<file path="src/rtl/inst_fetch_pkg.sv">
// rtl/inst_fetch_pkg.sv - shared types and constants for the instruction fetch unit
// HALT state only exists when INST_FETCH_HALT_EN is defined.
package inst_fetch_pkg;
  localparam int BYTE_W = 8;
  localparam int INST_BYTES = 4;
  localparam logic [BYTE_W-1:0] HALT_OPCODE = 8'hFF;

  typedef enum logic [2:0] {
    F0,
    F1,
    F2,
    F3,
    F4,
    PRESENT
`ifdef INST_FETCH_HALT_EN
    ,
    HALT
`endif
  } fetch_state_t;
endpackage

</file>
<file path="src/rtl/inst_fetch_pc.sv">
// rtl/inst_fetch_pc.sv - program counter register and byte-address offset adder
module inst_fetch_pc
  import inst_fetch_pkg::*;
#(
  parameter logic [BYTE_W-1:0] RESET_PC = 8'h00
) (
  input  logic              clk,
  input  logic              rst,
  input  logic              load,
  input  logic              advance,
  input  logic [BYTE_W-1:0] target,
  input  logic [1:0]        offset,
  output logic [BYTE_W-1:0] pc,
  output logic [BYTE_W-1:0] addr
);

  // A redirect wins over an accept that lands on the same edge.
  always_ff @(posedge clk) begin
    if (rst) begin
      pc <= RESET_PC;
    end else if (load) begin
      pc <= target;
    end else if (advance) begin
      pc <= pc + BYTE_W'(INST_BYTES);
    end
  end

  assign addr = pc + {{(BYTE_W-2){1'b0}}, offset};

endmodule

</file>
<file path="src/rtl/inst_fetch.sv">
// rtl/inst_fetch.sv - byte-serial instruction fetch into op/a/b/c with stall and redirect
// Optional halt-opcode support is enabled by defining INST_FETCH_HALT_EN.
module inst_fetch
  import inst_fetch_pkg::*;
#(
  parameter logic [BYTE_W-1:0] RESET_PC = 8'h00
) (
  input  logic              clk,
  input  logic              rst,
  input  logic              stall,
  input  logic              redirect,
  input  logic [BYTE_W-1:0] target,
  output logic              mem_en,
  output logic [BYTE_W-1:0] mem_addr,
  input  logic [BYTE_W-1:0] mem_data,
  output logic [BYTE_W-1:0] op,
  output logic [BYTE_W-1:0] a,
  output logic [BYTE_W-1:0] b,
  output logic [BYTE_W-1:0] c,
  output logic              valid,
  output logic [BYTE_W-1:0] pc,
  output logic              halted
);

  fetch_state_t state;
  logic         accept;
  logic [1:0]   offset;

  assign accept = (state == PRESENT) && !stall;

  always_comb begin
    offset = 2'd0;
    case (state)
      F1:      offset = 2'd1;
      F2:      offset = 2'd2;
      F3:      offset = 2'd3;
      default: offset = 2'd0;
    endcase
  end

  // Gated by rst so the strobe reads as idle while reset is held.
  assign mem_en = !rst && (state inside {F0, F1, F2, F3});

  inst_fetch_pc #(.RESET_PC(RESET_PC)) u_pc (
    .clk     (clk),
    .rst     (rst),
    .load    (redirect),
    .advance (accept),
    .target  (target),
    .offset  (offset),
    .pc      (pc),
    .addr    (mem_addr)
  );

`ifdef INST_FETCH_HALT_EN
  logic halted_q;
  assign halted = halted_q;
`else
  assign halted = 1'b0;
`endif

  always_ff @(posedge clk) begin
    if (rst) begin
      state <= F0;
      op    <= '0;
      a     <= '0;
      b     <= '0;
      c     <= '0;
      valid <= 1'b0;
`ifdef INST_FETCH_HALT_EN
      halted_q <= 1'b0;
`endif
    end else if (redirect) begin
      // Read data arriving in F0 is never captured, so an abandoned byte dies here.
      state <= F0;
      valid <= 1'b0;
`ifdef INST_FETCH_HALT_EN
      halted_q <= 1'b0;
`endif
    end else begin
      case (state)
        F0: state <= F1;
        F1: begin
          op    <= mem_data;
          state <= F2;
        end
        F2: begin
          a     <= mem_data;
          state <= F3;
        end
        F3: begin
          b     <= mem_data;
          state <= F4;
        end
        F4: begin
          c     <= mem_data;
          valid <= 1'b1;
          state <= PRESENT;
        end
        PRESENT: begin
          if (!stall) begin
            valid <= 1'b0;
`ifdef INST_FETCH_HALT_EN
            if (op == HALT_OPCODE) begin
              state    <= HALT;
              halted_q <= 1'b1;
            end else begin
              state <= F0;
            end
`else
            state <= F0;
`endif
          end
        end
`ifdef INST_FETCH_HALT_EN
        HALT: state <= HALT;
`endif
        default: state <= F0;
      endcase
    end
  end

endmodule

</file>
<file path="config.mk">
export PLATFORM = asap7
export DESIGN_NAME = inst_fetch
export DESIGN_NICKNAME = d
export VERILOG_FILES = /design/src/rtl/inst_fetch_pkg.sv /design/src/rtl/inst_fetch_pc.sv /design/src/rtl/inst_fetch.sv
export SDC_FILE = /design/constraint.sdc
export NUM_CORES = 1
export LEC_CHECK = 0
export ABC_CLOCK_PERIOD_IN_PS = 790
export BUFFER_PORTS_ARGS = -buffer_cell BUFx2_ASAP7_75t_R
export CORE_AREA = 2 2 9.8 10
export CORNER = WC
export CTS_BUF_LIST = BUFx8_ASAP7_75t_R
export DETAILED_ROUTE_END_ITERATION = 7
export DIE_AREA = 0 0 11.8 12
export MAX_ROUTING_LAYER = M5
export PLACE_DENSITY = 0.81
export SYNTH_ARGS = -nofsm -noshare
export SYNTH_HDL_FRONTEND = slang
export SYNTH_SLANG_ARGS = --single-unit
</file>
<file path="constraint.sdc">
# times in ps, capacitances in fF
create_clock -name clk -period 790 [get_ports clk]
set_input_delay 158 -clock clk [delete_from_list [all_inputs] [get_ports clk]]
set_output_delay 158 -clock clk [all_outputs]
set_load 5 [all_outputs]
</file>
==> results.md, run 1 <==
- Leakage: approximately 500 nW
- Total global-route track usage: 7.31%
- Placed cells: about 350
- Worst-path clk slew: 23 ps
- Synthesized flop and latch total: 44
- PwrDens: 2900 nW/um^2
- Root buffer cell: BUFx8
- NumNets Final: 322
- Slowest cell delay on critical path: 132 ps
- Ys flop type: DFFHQNx1
- Arrival @ worst endpoint: 584 ps
- Fraction of layout cells with a size suffix above 1: 43.3%
- Largest net degree at the start of global routing: 41
- Worst EP required: 632 ps
- Worst path slowest cell: DFFHQNx1
- Mapped Nets: 300
- Crit Path Class: flip-flop to primary output
- Area delta synth->final: 11.0%
- Final setup violation count: 0
- Startpoint Class: flip-flop
- Part of the cycle the worst path needs: 93.9%
- CP delay by family, top: buffers and inverters
- Clock Path Buffers: 2
- Io pins: 71
- Post-CTS setup buffers: 0
- Post-CTS sizing: 0
- Top cell type by total area after synthesis: DFFHQNx1
- Initial Utilization: 53.8%
- Num CTS Buffers: 5
- CP bufs+invs: 3
- Die area: 142 sq um
- First-pass GRT wire length: 1040 um
- Clk_skew: just under 3 ps
- Worst-Margin Slew: 211 ps
- Die H: 12 um
- DRT iter0 DRCs: 75
- Synthesis Warnings: 1
- Top cells by area, synth: DFFHQNx1, OA211x2, BUFx2
- Mapped Area: about 33 sq um
- Class of the worst hold path: flip-flop to flip-flop
- ANT cells: 0
- Library cells used by synthesis: 24
- CP Cell Sequence: INVx1, OR3x1, FAx1, INVx1, OR3x1, XNOR2x2, BUFx2
- Antenna-violating nets left: 0
- Synth top area share: 39.4%
- Worst vdd ir: approximately 0.8 mV
- # rows: 29
- MaxCap Viol Count: 0
- Status: completed
- WL final: 652 um
- DRC: 0
- Via density per instance: roughly 6
- Vias in the first global route: 2130
- Post-Syn Instances: 279
- Core utilization of the finished layout: 59.8%
- Ys async rst share: 0%
- DR vias: 2203
- Post-detail-place hpwl: 505 um
- Number of hold violations in the final report: 0
- Drt first pass iters: 4
- Routed len/inst: 1.82 um
- Core Region: 60.5 sq um
- Clock sinks: between 40 and 50
- GPL Wtd Cong: 0.618
- Fmax: roughly 1.3 GHz
- Hold buffers post-CTS: 0
- Design Power: 0.000105 W
- Period minus WS final: 742 ps
- Mean Syn Cell Area: 0.117 sq um
- Seq/Total Area, Yosys: 39.4%
- Die X: about 12 um
- Pins Over Slew Limit: 0
- Htree depth: 2
- Worst skew pair latency: 67 ps
- R2R Setup Slk: 345 ps
- I/O Buffers: 69
- Post-route insts no fill: 358
- Post-Route Setup TNS: 0 ps
- Slew HR: roughly a third
- Unrepaired setup endpoints after global routing: no
- Worst-path maximum fanout: 13
- CTS tree: built
- GR Overflow Total: 0
- Crit path capture type: primary output
## cells in the mapped netlist, drive strengths merged, types with 4 or more instances
master / count
BUF: 55
INV: 49
DFFHQN: 44
NAND2: 37
OA211: 35
OR3: 10
AND2: 9
OR4: 7
AND3: 6
XNOR2: 5
AO21: 4
AO32: 4
## layout make-up
| cell class | count | area [sq um] |
|---|---|---|
| Fill cell | 317 | 24.3 |
| Tie cell | 1 | 0.0437 |
| Multi-Input combinational cell | 130 | 13.4 |
| Tap cell | 58 | 1.69 |
| Sequential cell | 44 | 12.8 |
| Timing Repair Buffer | 70 | 5.10 |
| Clock inverter | 1 | 0.0729 |
| Clock buffer | 5 | 0.875 |
| Inverter | 49 | 2.16 |
## worst paths after layout
check / from / end / cells after the start
worst max register to register: state[2] / b[6] / 4
worst max-delay path: state[2] / mem_addr[7] / 7
worst min-delay path: u_pc.pc[7] / u_pc.pc[7] / 2
worst min register to register: u_pc.pc[7] / u_pc.pc[7] / 2
## tightest hold or removal path: stages (launching register included)
cell and delay [ps]:
DFFHQNx1 84, OAI21x1 16, AO32x1 38
## sequential cells by signal (all words and copies together), names as in the netlist
name     cells
c            8
valid        1
a            8
b            8
state        3
op           8
u_pc.pc      8
## cell families (layout without fill, tap and decap cells)
logic type      Yosys count  count (layout)  share of synthesized area, %
other cells               1               1                         0.134
flops                    44              44                          39.4
buf+inv                 104             125                          19.4
simple gates             75              75                          20.6
fa+ha+maj                 1               1                         0.627
xor+xnor                  6               6                          2.96
compound gates           48              48                          16.9
## metrics by stage
step | hold slack [ps] | instance area (sq um) | setup WS (ps)
floorplan | 133 | 32.5 | 245
finish | 118 | 36.1 | 48.0
detailed placement | 117 | 35.2 | 126
global route | 120 | 36.1 | 23.0
CTS | 117 | 36.1 | 48.5
global placement | 116 | 35.2 | 136
## placed cells by master (no fill, tap or decap)
cell type	n
BUFx2	70
INVx1	48
DFFHQNx1	44
NAND2x1	37
OA211x2	35
OR3x1	10
AND2x2	9
OR4x1	7
AND3x1	6
XNOR2x2	5
BUFx8	5
AO21x1	4
AO32x1	4
OAI21x1	3
NOR2x1	3
OR2x2	2
INVx2	1
AO221x1	1
OR5x1	1
OA21x2	1
XOR2x2	1
FAx1	1
TIELOx1	1
INVx3	1
## power breakdown
group          total (W)  internal, W  switching [W]
combinational  0.0000161   0.00000655     0.00000915
sequential     0.0000555    0.0000539     0.00000152
clock          0.0000333    0.0000173      0.0000160
total           0.000105    0.0000777      0.0000267
## metal layers
metal | up-vias | track usage, % | routed length, um
M7 | - | - | 0
M6 | 0 | - | 0
M5 | 0 | 2.56 | 41
M4 | 38 | 3.78 | 91
M3 | 142 | 10.4 | 296
M2 | 1127 | 11.0 | 223
M1 | 896 | - | -
(Power assumes the default switching activity.)
==> run 2, diff against run 1 <==
- PLACE_DENSITY: 0.81 -> 0.83
==> results.md, run 2 (same netlist as run 1, synthesis figures left out) <==
- Status: completed (unchanged)
- CTS tree: built (unchanged)
- Slowest cell delay on critical path: 132 ps (about the same)
- Hold path start: u_pc.pc[7] (unchanged)
- DRT iter0 DRCs: 92 (was 75)
- Core Region: 60.5 sq um (unchanged)
- Via density per instance: 6.10 (was 6.15)
- Crit path capture type: primary output (unchanged)
- PwrDens: 2900 nW/um^2 (about the same)
- # rows: 29 (unchanged)
- Post-Route Setup TNS: 0 ps (unchanged)
- ANT cells: 0 (unchanged)
- Most frequent cells in the layout: BUFx2, INVx1, DFFHQNx1, NAND2x1, OA211x2 (unchanged)
- Pins Over Slew Limit: 0 (unchanged)
- First-pass GRT wire length: 1030 um (was 1040 um)
- WL final: 666 um (was 652 um)
- Post-detail-place hpwl: 515 um (was 505 um)
- Critical R2R Launch: state[2] (unchanged)
- Wire length on M3: 314 um (was 296 um)
- Routed len/inst: 1.86 um (was 1.82 um)
- Class of the worst hold path: flip-flop to flip-flop (unchanged)
- Arrival @ worst endpoint: 588 ps (was 584 ps)
- Die area: 142 sq um (unchanged)
- Period minus WS final: 746 ps (was 742 ps)
- Clk_skew: 2.81 ps (was 2.91 ps)
- CP Cell Sequence: INVx1, OR3x1, FAx1, INVx1, OR3x1, XNOR2x2, BUFx2 (unchanged)
- Post-CTS setup buffers: 0 (unchanged)
- Worst-path clk slew: 23 ps (about the same)
- Num CTS Buffers: 5 (unchanged)
- Htree depth: 2 (unchanged)
- Number of hold violations in the final report: 0 (unchanged)
- Total global-route track usage: 7.33% (was 7.31%)
- Design Power: 0.000105 W (about the same)
- DR vias: 2184 (was 2203)
- Area delta synth->final: 11.0% (unchanged)
- DRC: 0 (unchanged)
- Leakage: 497 nW (unchanged)
- Unrepaired setup endpoints after global routing: no (unchanged)
- DRT M2 WL: 242 um (was 223 um)
- NumNets Final: 322 (unchanged)
- Length of routed M4 wiring: 77 um (was 91 um)
- Post-route cell area: 36.1 sq um (unchanged)
- Commonest non-fill, non-tap cell in the layout: BUFx2 (unchanged)
- Post-CTS sizing: 0 (unchanged)
- Clock Path Buffers: 2 (unchanged)
- Worst R2R Path Depth: 4 (unchanged)
- GR Overflow Total: 0 (unchanged)
- Fmax: 1.34 GHz (was 1.35 GHz)
- Worst path slowest cell: DFFHQNx1 (unchanged)
- Io pins: 71 (unchanged)
- Placed Area: 35.2 sq um (unchanged)
- Drt first pass iters: 2 (was 4)
- Final setup violation count: 0 (unchanged)
- Largest net degree at the start of global routing: 41 (unchanged)
- Startpoint Class: flip-flop (unchanged)
- R2R Setup Slk: 346 ps (was 345 ps)
- Part of the cycle the worst path needs: 94.4% (was 93.9%)
- Root buffer cell: BUFx8 (unchanged)
- Clock sinks: 44 (unchanged)
- Hold Path End: u_pc.pc[7] (unchanged)
- Worst skew pair latency: 67 ps (about the same)
- Antenna-violating nets left: 0 (unchanged)
- Worst-Margin Slew: 211 ps (about the same)
- GPL Wtd Cong: 0.622 (was 0.618)
- Vias in the first global route: 2101 (was 2130)
- Die H: 12 um (unchanged)
- Hold buffers post-CTS: 0 (unchanged)
- Fillers: 315 (was 317)
- I/O Buffers: 69 (unchanged)
- Worst-path maximum fanout: 13 (unchanged)
- R2r endpoint: a[6] (was b[6])
- Initial Utilization: 53.8% (unchanged)
- Die X: 11.8 um (unchanged)
- Fraction of layout cells with a size suffix above 1: 43.3% (unchanged)
- Crit Path Class: flip-flop to primary output (unchanged)
- Core utilization of the finished layout: 59.8% (unchanged)
- Worst vdd ir: 0.802 mV (was 0.815 mV)
- MaxCap Viol Count: 0 (unchanged)
- Worst EP required: 632 ps (about the same)
- WHS Path Cells: 2 (unchanged)
- Slew HR: 33.9% (about the same)
## run 2: worst max-delay path by stage
stage              from  slack (ps)     endpoint
3_5_place_dp   state[2]         123  mem_addr[7]
4_1_cts        state[2]          45  mem_addr[7]
6_report       state[2]          44  mem_addr[7]
3_3_place_gp   state[2]         136  mem_addr[7]
5_1_grt        state[2]          20  mem_addr[7]
2_1_floorplan  state[2]         245  mem_addr[7]
## run 2: area by class of cell
cell class	instances	area [sq um]	share of cell area, %
timing repair buffer	70	5.10	14.1
tie	1	0.0437	0.121
inverter	49	2.16	5.97
multi-input combinational	130	13.4	37.0
sequential	44	12.8	35.5
clock buffer	5	0.875	2.42
tap	58	1.69	4.68
clock inverter	1	0.0729	0.202
## run 2: worst max-delay path: cells and delay by family (launching register included)
kind	cells	cell delay, ps
xor gates and xnor gates	1	46
adders and majority gates	1	59
buffers and inverters	3	157
DFF	1	132
and+or+nand+nor	2	126
## run 2: where the power goes
group          total (W)  switching (W)  internal, W
registers      0.0000556     0.00000155    0.0000539
logic          0.0000161     0.00000917   0.00000655
clock network  0.0000333      0.0000159    0.0000173
total           0.000105      0.0000267    0.0000778
## run 2: metrics by stage
step	cells	setup slack [ps]	hold slack, ps
3_5_place_dp	352	123	119
3_3_place_gp	352	136	117
4_1_cts	358	45.2	120
2_1_floorplan	279	245	133
5_1_grt	358	20.3	121
6_report	358	44.2	120
## run 2: routing by layer
layer,vias to the layer above,share of wire [%],GRT usage [%]
M1,896,-,-
M3,123,47,11.0
M5,0,4.7,1.78
M2,1125,36,11.4
M6,0,0,-
M7,-,0,-
M4,40,12,3.38
==> run 3, diff against run 2 <==
- CELL_PAD_IN_SITES_DETAIL_PLACEMENT: default -> 0
- CELL_PAD_IN_SITES_GLOBAL_PLACEMENT: default -> 1
- CORE_AREA: 2 2 9.8 10 -> 2 2 10.8 11
- DIE_AREA: 0 0 11.8 12 -> 0 0 12.8 13
- PLACE_DENSITY: 0.83 -> 0.85
==> results.md, run 3 (same netlist as run 1, synthesis figures left out) <==
- GR Overflow Total: 0 (unchanged)
- Fmax: 1.50 GHz (was 1.34 GHz)
- Most frequent cells in the layout: BUFx2, INVx1, DFFHQNx1, NAND2x1, OA211x2 (unchanged)
- Wire length on M3: 281 um (was 314 um)
- Clock Path Buffers: 2 (unchanged)
- Status: completed (unchanged)
- CTS tree: built (unchanged)
- Drt first pass iters: 4 (was 2)
- Total global-route track usage: 6.33% (was 7.33%)
- # rows: 32 (was 29)
- DR vias: 2089 (was 2184)
- Length of routed M4 wiring: 89 um (was 77 um)
- Clk_skew: 2.64 ps (was 2.81 ps)
- Worst-path maximum fanout: 9 (was 13)
- PwrDens: 2900 nW/um^2 (about the same)
- Worst-path clk slew: 24 ps (was 23 ps)
- Dpl ws: 196 ps (was 123 ps)
- Placed cells: 359 (was 352)
- Fraction of layout cells with a size suffix above 1: 43.4% (was 43.3%)
- NumNets Final: 323 (was 322)
- Core Region: 75.6 sq um (was 60.5 sq um)
- Critical R2R Launch: state[1] (was state[2])
- Initial Utilization: 43.1% (was 53.8%)
- Worst Setup EP: mem_addr[7] (unchanged)
- Number of hold violations in the final report: 0 (unchanged)
- Via density per instance: 5.71 (was 6.10)
- Largest net degree at the start of global routing: 41 (unchanged)
- Arrival @ worst endpoint: 507 ps (was 588 ps)
- Post-route insts no fill: 366 (was 358)
- Num CTS Buffers: 5 (unchanged)
- Startpoint Class: flip-flop (unchanged)
- Commonest non-fill, non-tap cell in the layout: BUFx2 (unchanged)
- Worst Setup SP: state[1] (was state[2])
- Final setup margin: 125 ps (was 44.2 ps)
- Period minus WS final: 665 ps (was 746 ps)
- ANT cells: 0 (unchanged)
- Post-detail-place hpwl: 510 um (was 515 um)
- Worst R2R Path Depth: 4 (unchanged)
- Die area: 166 sq um (was 142 sq um)
- Pins Over Slew Limit: 0 (unchanged)
- Vias in the first global route: 2064 (was 2101)
- Die X: 12.8 um (was 11.8 um)
- Unrepaired setup endpoints after global routing: no (unchanged)
- Worst-Margin Slew: 206 ps (was 211 ps)
- Crit Path Class: flip-flop to primary output (unchanged)
- GPL Wtd Cong: 0.598 (was 0.622)
- DRC: 0 (unchanged)
- Crit path capture type: primary output (unchanged)
- Post-CTS sizing: 0 (unchanged)
- Htree depth: 2 (unchanged)
- Io pins: 71 (unchanged)
- R2R Setup Slk: 398 ps (was 346 ps)
- MaxCap Viol Count: 0 (unchanged)
- Area delta synth->final: 11.9% (was 11.0%)
- Worst skew pair latency: 67 ps (about the same)
- Post-CTS setup buffers: 0 (unchanged)
- Die H: 13 um (was 12 um)
- Worst vdd ir: 1.03 mV (was 0.802 mV)
- R2r endpoint: c[6] (was a[6])
- I/O Buffers: 69 (unchanged)
- Antenna-violating nets left: 0 (unchanged)
- First-pass GRT wire length: 1040 um (was 1030 um)
- Final setup violation count: 0 (unchanged)
- Root buffer cell: BUFx8 (unchanged)
- Class of the worst hold path: flip-flop to flip-flop (unchanged)
- Worst EP required: 632 ps (about the same)
- WL final: 654 um (was 666 um)
- Routed len/inst: 1.79 um (was 1.86 um)
- DRT M2 WL: 247 um (was 242 um)
- Clock sinks: 44 (unchanged)
- Leakage: 498 nW (was 497 nW)
- Part of the cycle the worst path needs: 84.1% (was 94.4%)
- Post-Route Setup TNS: 0 ps (unchanged)
- Slew HR: 35.7% (was 33.9%)
- DRT iter0 DRCs: 80 (was 92)
- Hold buffers post-CTS: 0 (unchanged)
==> run 3: cell count changes in the layout (fill, tap and decap cells not counted) <==
| cell | change |
|---|---|
| BUFx2 | +1 |
| INVx2 | +1 |
| INVx3 | -1 |
| INVx1 | +1 |
==> run 3: worst min-delay path by stage <==
stage / start / endpoint / slack (ps) / depth (start not counted)
global route: target[7] / u_pc.pc[7] / 121 / 2
finish: u_pc.pc[7] / u_pc.pc[7] / 119 / 2
floorplan: u_pc.pc[5] / u_pc.pc[5] / 133 / 3
CTS: u_pc.pc[7] / u_pc.pc[7] / 118 / 2
detailed placement: u_pc.pc[7] / u_pc.pc[7] / 118 / 2
global placement: u_pc.pc[7] / u_pc.pc[7] / 116 / 2
==> run 3: per-layer routing <==
layer / track usage (%) / vias up / part of all wire (%)
M7: - / - / 0
M5: 1.78 / 0 / 5.5
M1: - / 899 / -
M6: - / 0 / 0
M2: 9.95 / 1030 / 38
M3: 8.96 / 123 / 43
M4: 3.21 / 37 / 14
==> run 3: final cells by class <==
type | count | area, sq um
clock inverters | 2 | 0.102
clock buffers | 5 | 0.875
multi-input cells | 130 | 13.4
tie cells | 1 | 0.0437
repair buffers | 71 | 5.18
fillers | 421 | 39.2
flip-flops and latches | 44 | 12.8
well taps | 64 | 1.87
inverters | 49 | 2.16
==> run 3: power by group <==
group          internal, W  switching, W
logic           0.00000656    0.00000908
registers        0.0000539    0.00000151
clock network    0.0000173     0.0000167
==> run 3: worst max-delay path: stages (launching register included) <==
cell and delay (ps):
DFFHQNx1 110, INVx2 49, NAND2x1 28, FAx1 59, INVx1 45, OR3x1 59, XNOR2x2 47, BUFx2 40
==> run 3: per-stage QoR <==
stage                     total power [W]  hold WS (ps)  area (sq um)  utilization (%)
after floorplan                 0.0000701           133          32.5                -
after global placement          0.0000735           116          35.4             46.9
after detailed placement        0.0000735           118          35.4             46.9
after CTS                        0.000106           118          36.4             48.2
after global routing             0.000109           121          36.4             48.2
final                            0.000106           119          36.4             48.2
